===== src/rtl/chunked_seq_adder_if.sv =====
// Handshake and operand/result bundle for chunked_seq_adder.
// master drives requests, slave returns status and results.
interface chunked_seq_adder_if #(
  parameter int unsigned WIDTH = 32
);
  logic             start;
  logic [WIDTH-1:0] a;
  logic [WIDTH-1:0] b;
  logic             cin;
  logic             sub;
  logic             busy;
  logic             done;
  logic [WIDTH-1:0] sum;
  logic             cout;
  logic             ovf;

  modport master (
    output start, a, b, cin, sub,
    input  busy, done, sum, cout, ovf
  );

  modport slave (
    input  start, a, b, cin, sub,
    output busy, done, sum, cout, ovf
  );
endinterface


===== src/rtl/chunked_seq_adder.sv =====
// Multi-cycle add/subtract: CHUNK bits per clock with a registered inter-chunk carry.
// Results (sum/cout/ovf) update only on the completion edge, flagged by a one-cycle done.
module chunked_seq_adder #(
  parameter int unsigned WIDTH = 32,
  parameter int unsigned CHUNK = 8
) (
  input logic                clk,
  input logic                rst_n,
  chunked_seq_adder_if.slave bus
);

  localparam int unsigned NCHUNK = WIDTH / CHUNK;
  localparam int unsigned CW     = (NCHUNK > 1) ? $clog2(NCHUNK) : 1;
  localparam logic [CW-1:0] LastIdx = CW'(NCHUNK - 1);

  typedef enum logic [1:0] {StIdle, StRun, StDone} state_e;

  state_e           state_q, state_d;
  logic [WIDTH-1:0] a_q, a_d, b_q, b_d;
  logic [WIDTH-1:0] res_q, res_d, sum_q, sum_d;
  logic             carry_q, carry_d, cout_q, cout_d, ovf_q, ovf_d;
  logic [CW-1:0]    cnt_q, cnt_d;

  logic [CHUNK-1:0] a_chunk, b_chunk;
  logic [CHUNK:0]   chunk_sum;
  logic             msb_cin;
  logic             last;

  always_comb begin
    a_chunk   = a_q[cnt_q*CHUNK +: CHUNK];
    b_chunk   = b_q[cnt_q*CHUNK +: CHUNK];
    chunk_sum = {1'b0, a_chunk} + {1'b0, b_chunk} + {{CHUNK{1'b0}}, carry_q};
    // Carry into the chunk MSB recovered from its sum bit; on the last chunk it is the word MSB.
    msb_cin   = chunk_sum[CHUNK-1] ^ a_chunk[CHUNK-1] ^ b_chunk[CHUNK-1];
    last      = (cnt_q == LastIdx);

    state_d = state_q;
    a_d     = a_q;
    b_d     = b_q;
    res_d   = res_q;
    sum_d   = sum_q;
    carry_d = carry_q;
    cout_d  = cout_q;
    ovf_d   = ovf_q;
    cnt_d   = cnt_q;

    unique case (state_q)
      StIdle, StDone: begin
        if (bus.start) begin
          state_d = StRun;
          a_d     = bus.a;
          // Subtract as a + ~b + ~borrow_in.
          b_d     = bus.sub ? ~bus.b : bus.b;
          carry_d = bus.cin ^ bus.sub;
          cnt_d   = '0;
        end else begin
          state_d = StIdle;
        end
      end
      StRun: begin
        res_d[cnt_q*CHUNK +: CHUNK] = chunk_sum[CHUNK-1:0];
        carry_d = chunk_sum[CHUNK];
        cnt_d   = cnt_q + CW'(1);
        if (last) begin
          state_d = StDone;
          sum_d   = res_d;
          cout_d  = chunk_sum[CHUNK];
          ovf_d   = msb_cin ^ chunk_sum[CHUNK];
        end
      end
      default: state_d = StIdle;
    endcase
  end

  always_ff @(posedge clk or negedge rst_n) begin
    if (!rst_n) begin
      state_q <= StIdle;
      a_q     <= '0;
      b_q     <= '0;
      res_q   <= '0;
      sum_q   <= '0;
      carry_q <= 1'b0;
      cout_q  <= 1'b0;
      ovf_q   <= 1'b0;
      cnt_q   <= '0;
    end else begin
      state_q <= state_d;
      a_q     <= a_d;
      b_q     <= b_d;
      res_q   <= res_d;
      sum_q   <= sum_d;
      carry_q <= carry_d;
      cout_q  <= cout_d;
      ovf_q   <= ovf_d;
      cnt_q   <= cnt_d;
    end
  end

  assign bus.busy = (state_q == StRun);
  assign bus.done = (state_q == StDone);
  assign bus.sum  = sum_q;
  assign bus.cout = cout_q;
  assign bus.ovf  = ovf_q;

endmodule


===== src/flat_wrapper.sv =====
// flat-port wrapper written by rule: the top's interface ports become plain ports
module chunked_seq_adder_flat 
#(
  parameter int unsigned WIDTH = 32,
  parameter int unsigned CHUNK = 8
)
  (clk, rst_n, bus_start, bus_a, bus_b, bus_cin, bus_sub, bus_busy, bus_done, bus_sum, bus_cout, bus_ovf);
  chunked_seq_adder_if #(.WIDTH(WIDTH)) bus_i ();
  input logic clk;
  input logic rst_n;
  input wire logic [$bits(bus_i.start)-1:0] bus_start;
  input wire logic [$bits(bus_i.a)-1:0] bus_a;
  input wire logic [$bits(bus_i.b)-1:0] bus_b;
  input wire logic [$bits(bus_i.cin)-1:0] bus_cin;
  input wire logic [$bits(bus_i.sub)-1:0] bus_sub;
  output wire logic [$bits(bus_i.busy)-1:0] bus_busy;
  output wire logic [$bits(bus_i.done)-1:0] bus_done;
  output wire logic [$bits(bus_i.sum)-1:0] bus_sum;
  output wire logic [$bits(bus_i.cout)-1:0] bus_cout;
  output wire logic [$bits(bus_i.ovf)-1:0] bus_ovf;
  assign bus_i.start = bus_start;
  assign bus_i.a = bus_a;
  assign bus_i.b = bus_b;
  assign bus_i.cin = bus_cin;
  assign bus_i.sub = bus_sub;
  assign bus_busy = bus_i.busy;
  assign bus_done = bus_i.done;
  assign bus_sum = bus_i.sum;
  assign bus_cout = bus_i.cout;
  assign bus_ovf = bus_i.ovf;
  chunked_seq_adder #(.WIDTH(WIDTH), .CHUNK(CHUNK)) u_core (.clk(clk), .rst_n(rst_n), .bus(bus_i));
endmodule

===== config.mk =====
export PLATFORM = ihp-sg13g2
export DESIGN_NAME = chunked_seq_adder_flat
export DESIGN_NICKNAME = d
export VERILOG_FILES = /design/src/rtl/chunked_seq_adder_if.sv /design/src/rtl/chunked_seq_adder.sv /design/src/flat_wrapper.sv
export SDC_FILE = /design/constraint.sdc
export NUM_CORES = 1
export LEC_CHECK = 0
export ABC_CLOCK_PERIOD_IN_PS = 3300
export BUFFER_PORTS_ARGS = -buffer_cell sg13g2_buf_2
export CAP_MARGIN = 20
export CORE_ASPECT_RATIO = 0.5
export CORE_MARGIN = 25
export CORE_UTILIZATION = 30
export CTS_CLUSTER_SIZE = 8
export DETAILED_ROUTE_END_ITERATION = 8
export REMOVE_ABC_BUFFERS = 1
export SETUP_SLACK_MARGIN = 0.1
export SYNTH_ARGS = -nofsm -noshare
export SYNTH_HDL_FRONTEND = slang
export SYNTH_SLANG_ARGS = --single-unit

===== constraint.sdc =====
create_clock -name clk -period 3.3 [get_ports clk]
set_clock_uncertainty 0.15 [all_clocks]
set_input_delay 0 -clock clk [delete_from_list [all_inputs] [get_ports clk]]
set_output_delay 0 -clock clk [all_outputs]
set_load 0.005 [all_outputs]

; ---- Yosys cells after proc, flatten, opt, wreduce, memory -nomap -nowiden
; Index checks and enable logic that the tools add are counted.
[word_totals]
rom_bits = 0
word_cells = 42
ram_bits = 0
n_memories = 0
latch_bits = 0
input_bits = 69
output_inout_bits = 36
reg_bits = 135
[classes]
reduce_logical = 6
n_div = 0
eq_ne = 5
order_cmp = 0
bitwise_logic = 5
shift = 4
add_sub_neg = 4
mul = 0
muxes = 9
[op_table]
columns = op, count
row1 = 32-bit by 6-bit indexed part select with 8-bit output, 2
row2 = 5-bit negator with 34-bit output, 1
row3 = 8-bit by 34-bit variable shift with 32-bit output (first input constant), 1
row4 = 8-bit by 34-bit indexed part select with 32-bit output, 1
row5 = 32-bit bitwise mux, 1
row6 = 32-bit 2-to-1 mux, 1
row7 = 32-bit NOT, 1
row8 = 8-bit by 8-bit adder with 9-bit output, 1
row9 = 9-bit by 1-bit adder with 9-bit output, 1
row10 = 2-bit case mux with 2 select lines, 2
row11 = 2-bit AND reduction, 3
row12 = 2-bit == test (second input constant), 2
row13 = 2-bit 2-to-1 mux, 2
row14 = 1-bit bitwise XOR, 4
row15 = 2-bit by 1-bit adder with 2-bit output (second input constant), 1
row16 = 2-bit by 1-bit == test with 1-bit output (second input constant), 1
row17 = 2-bit logical NOT, 1
row18 = 1-bit 2-to-1 mux, 2
row19 = 2-bit by 1-bit != test with 1-bit output (second input constant), 1
row20 = 2-bit != test (second input constant), 1
row21 = 1-bit case mux with 2 select lines, 1
row22 = 2-bit nonzero test, 1
row23 = 2-bit OR reduction, 1

; ---- Depth between registers and ports, before layout
[depth]
depth_word = 6
mapped_depth = 11
ltp_nobuf = 8

; ---- Worst setup path after synthesis
; Ideal clock, no wire load.
[synth_path]
path_kind = reg-to-reg
startpoint = reg u_core.cnt_q[0]
endpoint = reg u_core.sum_q[31], in the netlist u_core.bus.sum[31]
n_path_buf = 4
stages_incl_launch_ff = 12
path_slack_ns = 1.457
synth_period_minus_slack_ns = 1.843
required_time_ns = 3.024
arrival_time_ns = 1.567
cell_sequence = dfrbpq_1 -> buf_16 -> buf_16 -> mux4_1 -> and2_1 -> a221oi_1 -> a221oi_1 -> or3_1 -> buf_8 -> a221oi_1 -> buf_2 -> a21oi_1
[synth_via]
elab_chain_len = 5
elab_cells_between_ends = 10
[synth_rtl]
columns = item, line_no
row1 = "start, declared", chunked_seq_adder.sv:22  ; logic [CW-1:0] cnt_q, cnt_d;
row2 = "start signal, assigned", chunked_seq_adder.sv:95  ; cnt_q <= cnt_d;
row3 = 32-bit by 6-bit indexed part select with 8-bit output (on tied branches), "chunked_seq_adder.sv:30, chunked_seq_adder.sv:31"
row4 = 8-bit by 8-bit adder with 9-bit output, chunked_seq_adder.sv:32  ; chunk_sum = {1'b0, a_chunk} + {1'b0, b_chunk} + {{CHUNK{1'b0}}, carry_q};
row5 = 9-bit by 1-bit adder with 9-bit output, chunked_seq_adder.sv:32
row6 = 8-bit by 34-bit indexed part select with 32-bit output, chunked_seq_adder.sv:61  ; res_d[cnt_q*CHUNK +: CHUNK] = chunk_sum[CHUNK-1:0];
row7 = 32-bit bitwise mux, chunked_seq_adder.sv:61
row8 = "end signal, assigned", chunked_seq_adder.sv:91  ; sum_q <= sum_d;
row9 = "end, declared", chunked_seq_adder.sv:20  ; logic [WIDTH-1:0] res_q, res_d, sum_q, sum_d;
; Several ways; a longest one is shown, not always the timed one.
; A chain may end at the register's enable or synchronous reset.

; ---- Worst setup path after layout
; Same ends and word-level chain as after synthesis.

==> impl_metrics.tcl <==
set metrics [dict create \
    worstMarginPinSlew_ns 0.516 \
    path_clk_slew_ns 0.02 \
    slew_violations 0 \
    syn_area_mm2 0.0109 \
    cp_common_cell "a221oi_1" \
    die_w_um 320 \
    yosysSeqAreaShare_pct 57.0 \
    fin_area_mm2 0.0150 \
    grt_use_total_pct 5.23 \
    r2r_cells 7 \
    cap_violations 0 \
    power_mw 8.05 \
    grt_pass1_wl_um 35600 \
    drt_first_pass_iters 4 \
    dr.max_layer_used "Metal4" \
    hold_end "u_core.b_q[24]$_DFFE_PN0P_" \
    nFillCells 2016 \
    regToRegSetupSlack_ns 0.74 \
    cp_max_fo 8 \
    rows 35 \
    wl_um 23400 \
    violations "fanout limit" \
    syn_inst 495 \
    start_kind "flop" \
    cts_max_level 5 \
    tap-cell-count 0 \
    dpl.hpwl_um 16400 \
    grt_overflow_total 0 \
    end_kind "flop" \
    finalHoldViolCount 0 \
    syn_to_final_growth_pct 37.4 \
    dieArea_mm2 0.0591 \
    grt_setup_unrepaired "false" \
    vias 4648 \
    wl_metal3_um 8220 \
    postCtsSetupRepairBufs 0 \
    route.metal4.wl_um 372 \
    nNetsFinal 837 \
    cts.hold.buffers_added 97 \
    drc 0 \
    drtIter0Drc 248 \
    grt_max_degree 17 \
    hold_depth 4 \
    cp.arrival_ns 2.64 \
    cpMaxStageDelayCell "mux4_1" \
    hold_ws_ns 0.0333 \
    drv_fanout 1 \
    setup-tns-final_ns 0 \
    period_minus_slack_ns 2.56 \
    hp-start "bus_sub" \
    place_congestion 0.470 \
    cts-buffers-inserted 49 \
    portBuffers 104 \
    cts_root_buffer "buf_8" \
    powerDensity_mw_per_mm2 537 \
    yosysUniqueCellTypes 29 \
    multi_input_area_mm2 0.00427 \
    wl_metal2_um 14800 \
    cts_buffer_depth 3 \
    grt_pass1_vias 4917 \
    max_freq_mhz 390 \
    status "complete, but fails checks" \
    clk_latency_ns 0.37 \
    hp-class "in2reg" \
    ios 105 \
    worstPathCellList "buf_1 -> mux4_1 -> a221oi_1 -> a221oi_1 -> or3_1 -> a221oi_1 -> a21oi_1" \
    cellLeakagePower_nw 1430 \
    cp.required_ns 3.38 \
    reg2reg_from "u_core.cnt_q[0]$_DFFE_PN0P_" \
    avgSynthCellArea_um2 22.0 \
    ff_latch_area_mm2 0.00622 \
    max_stage_delay_ns 0.39 \
    clock-sinks 127 \
    coreArea_mm2 0.0356 \
    synth_warnings 1 \
    placedInstanceArea_mm2 0.0119 \
    crit_type "reg2reg" \
    antennaDiodeCount 0 \
    antenna_found_initial 0 \
    final_antenna_net_count 0 \
    die_height_um 185 \
    cts_tree "done" \
    routed_via_density 6.06 \
    max-vdd-ir-drop_mv 4.58 \
    final-setup-viol-count 0 \
    cts.repair.resized 0 \
    fin_crit_sh_pct 77.7 \
    relSlewSlack_pct 79.4 \
    initial_core_util_pct 30.7 \
    routedWlPerCell_um 30.5 \
    synth-seq-cells 127 \
    r2r_end "u_core.bus.sum[31]$_DFFE_PN0P_" \
    drive_above_1_share_pct 19.9 \
]
cells by family (layout without fill, tap and decap cells):
family / count (synthesis) / after routing / share of synthesized area [%]
flops: 127 / 127 / 57.0
simple gates: 121 / 121 / 9.32
mux: 84 / 84 / 16.9
compound gates: 72 / 72 / 6.55
xor+xnor: 48 / 48 / 6.39
buf+inv: 43 / 315 / 3.79
worst max-delay path by stage:
| stage | slack, ns | from | cells after the start | to |
|---|---|---|---|---|
| final | 0.74 | u_core.cnt_q[0]$_DFFE_PN0P_ | 7 | u_core.bus.sum[31]$_DFFE_PN0P_ |
| after global routing | 0.59 | u_core.cnt_q[0]$_DFFE_PN0P_ | 7 | u_core.bus.sum[31]$_DFFE_PN0P_ |
| after CTS | 0.79 | u_core.cnt_q[0]$_DFFE_PN0P_ | 7 | u_core.bus.sum[31]$_DFFE_PN0P_ |
| after detailed placement | 0.82 | u_core.cnt_q[0]$_DFFE_PN0P_ | 7 | u_core.bus.sum[31]$_DFFE_PN0P_ |
| after global placement | 0.89 | u_core.cnt_q[0]$_DFFE_PN0P_ | 7 | u_core.bus.sum[31]$_DFFE_PN0P_ |
| after floorplan | 0.18 | u_core.cnt_q[0]$_DFFE_PN0P_ | 6 | u_core.bus.sum[30]$_DFFE_PN0P_ |
power by group:
part / switching, mW / total (mW) / internal (mW)
Sequential: 0.297 / 3.44 / 3.15
Clock: 0.566 / 2.00 / 1.43
Combinational: 1.31 / 2.60 / 1.29
cells in the final DEF (no fill, tap or decap), drive strengths merged:
master,Yosys,final
a21o,6,6
a21oi,4,4
a221oi,5,5
a22oi,7,7
and2,5,5
and3,1,1
buf,36,210
dfrbpq,127,127
dlygate4sd3,0,97
inv,7,8
mux2,68,68
mux4,16,16
nand2,58,58
nand2b,5,5
nand3,6,6
nand3b,4,4
nand4,7,7
nor2,17,17
nor2b,4,4
nor3,3,3
nor4,1,1
o21ai,50,50
or2,5,5
or3,3,3
or4,2,2
xnor2,44,44
xor2,4,4
final cells by class:
type | count | share of cell area (%)
clock buffers | 49 | 10.0
clock inverters | 1 | 0.0363
inverters | 7 | 0.254
multi-input cells | 325 | 28.5
flip-flops and latches | 127 | 41.5
repair buffers | 258 | 19.6
state kept, by name, summed over array words and instances (netlist names):
signal	count
u_core.a_q	32
u_core.b_q	32
u_core.bus.cout	1
u_core.bus.ovf	1
u_core.bus.sum	32
u_core.carry_q	1
u_core.cnt_q	2
u_core.res_q	24
u_core.state_q	2
through the flow:
| step | instances | util [%] | worst slack (ns) |
|---|---|---|---|
| floorplan | 459 | - | 0.182 |
| global placement | 620 | 33.4 | 0.887 |
| detailed placement | 620 | 33.4 | 0.817 |
| CTS | 767 | 42.1 | 0.795 |
| global route | 767 | 42.1 | 0.589 |
| finish | 767 | 42.1 | 0.737 |
metal layers:
layer,GRT usage (%),up-vias
Metal5,0,-
Metal4,0,0
Metal3,6.83,86
Metal2,15.0,2158
Metal1,-,2404
synthesized netlist by cell type:
master | count | area [um2]
a21o_1 | 6 | 76.2
a21oi_1 | 4 | 36.3
a221oi_1 | 5 | 72.6
a22oi_1 | 7 | 75.9
and2_1 | 5 | 45.4
and3_1 | 1 | 12.7
buf_1 | 29 | 210
buf_16 | 2 | 90.7
buf_2 | 3 | 27.2
buf_8 | 2 | 47.2
dfrbpq_1 | 127 | 6220
inv_1 | 7 | 38.1
mux2_1 | 68 | 1230
mux4_1 | 16 | 610
nand2_1 | 58 | 421
nand2b_1 | 5 | 45.4
nand3_1 | 6 | 54.4
nand3b_1 | 4 | 50.8
nand4_1 | 7 | 76.2
nor2_1 | 17 | 123
nor2b_1 | 4 | 36.3
nor3_1 | 3 | 27.2
nor4_1 | 1 | 10.9
o21ai_1 | 50 | 454
or2_1 | 5 | 45.4
or3_1 | 3 | 38.1
or4_1 | 2 | 29.0
xnor2_1 | 44 | 639
xor2_1 | 4 | 58.1
worst max-delay path, delay by kind of cell, from the launching register on:
family	cells	cell delay, ns
DFF	1	0.33
muxes	1	0.39
and+or+nand+nor	1	0.29
buffers and inverters	1	0.35
AOI/OAI and AO/OA	4	0.92
(Power assumes the default switching activity.)
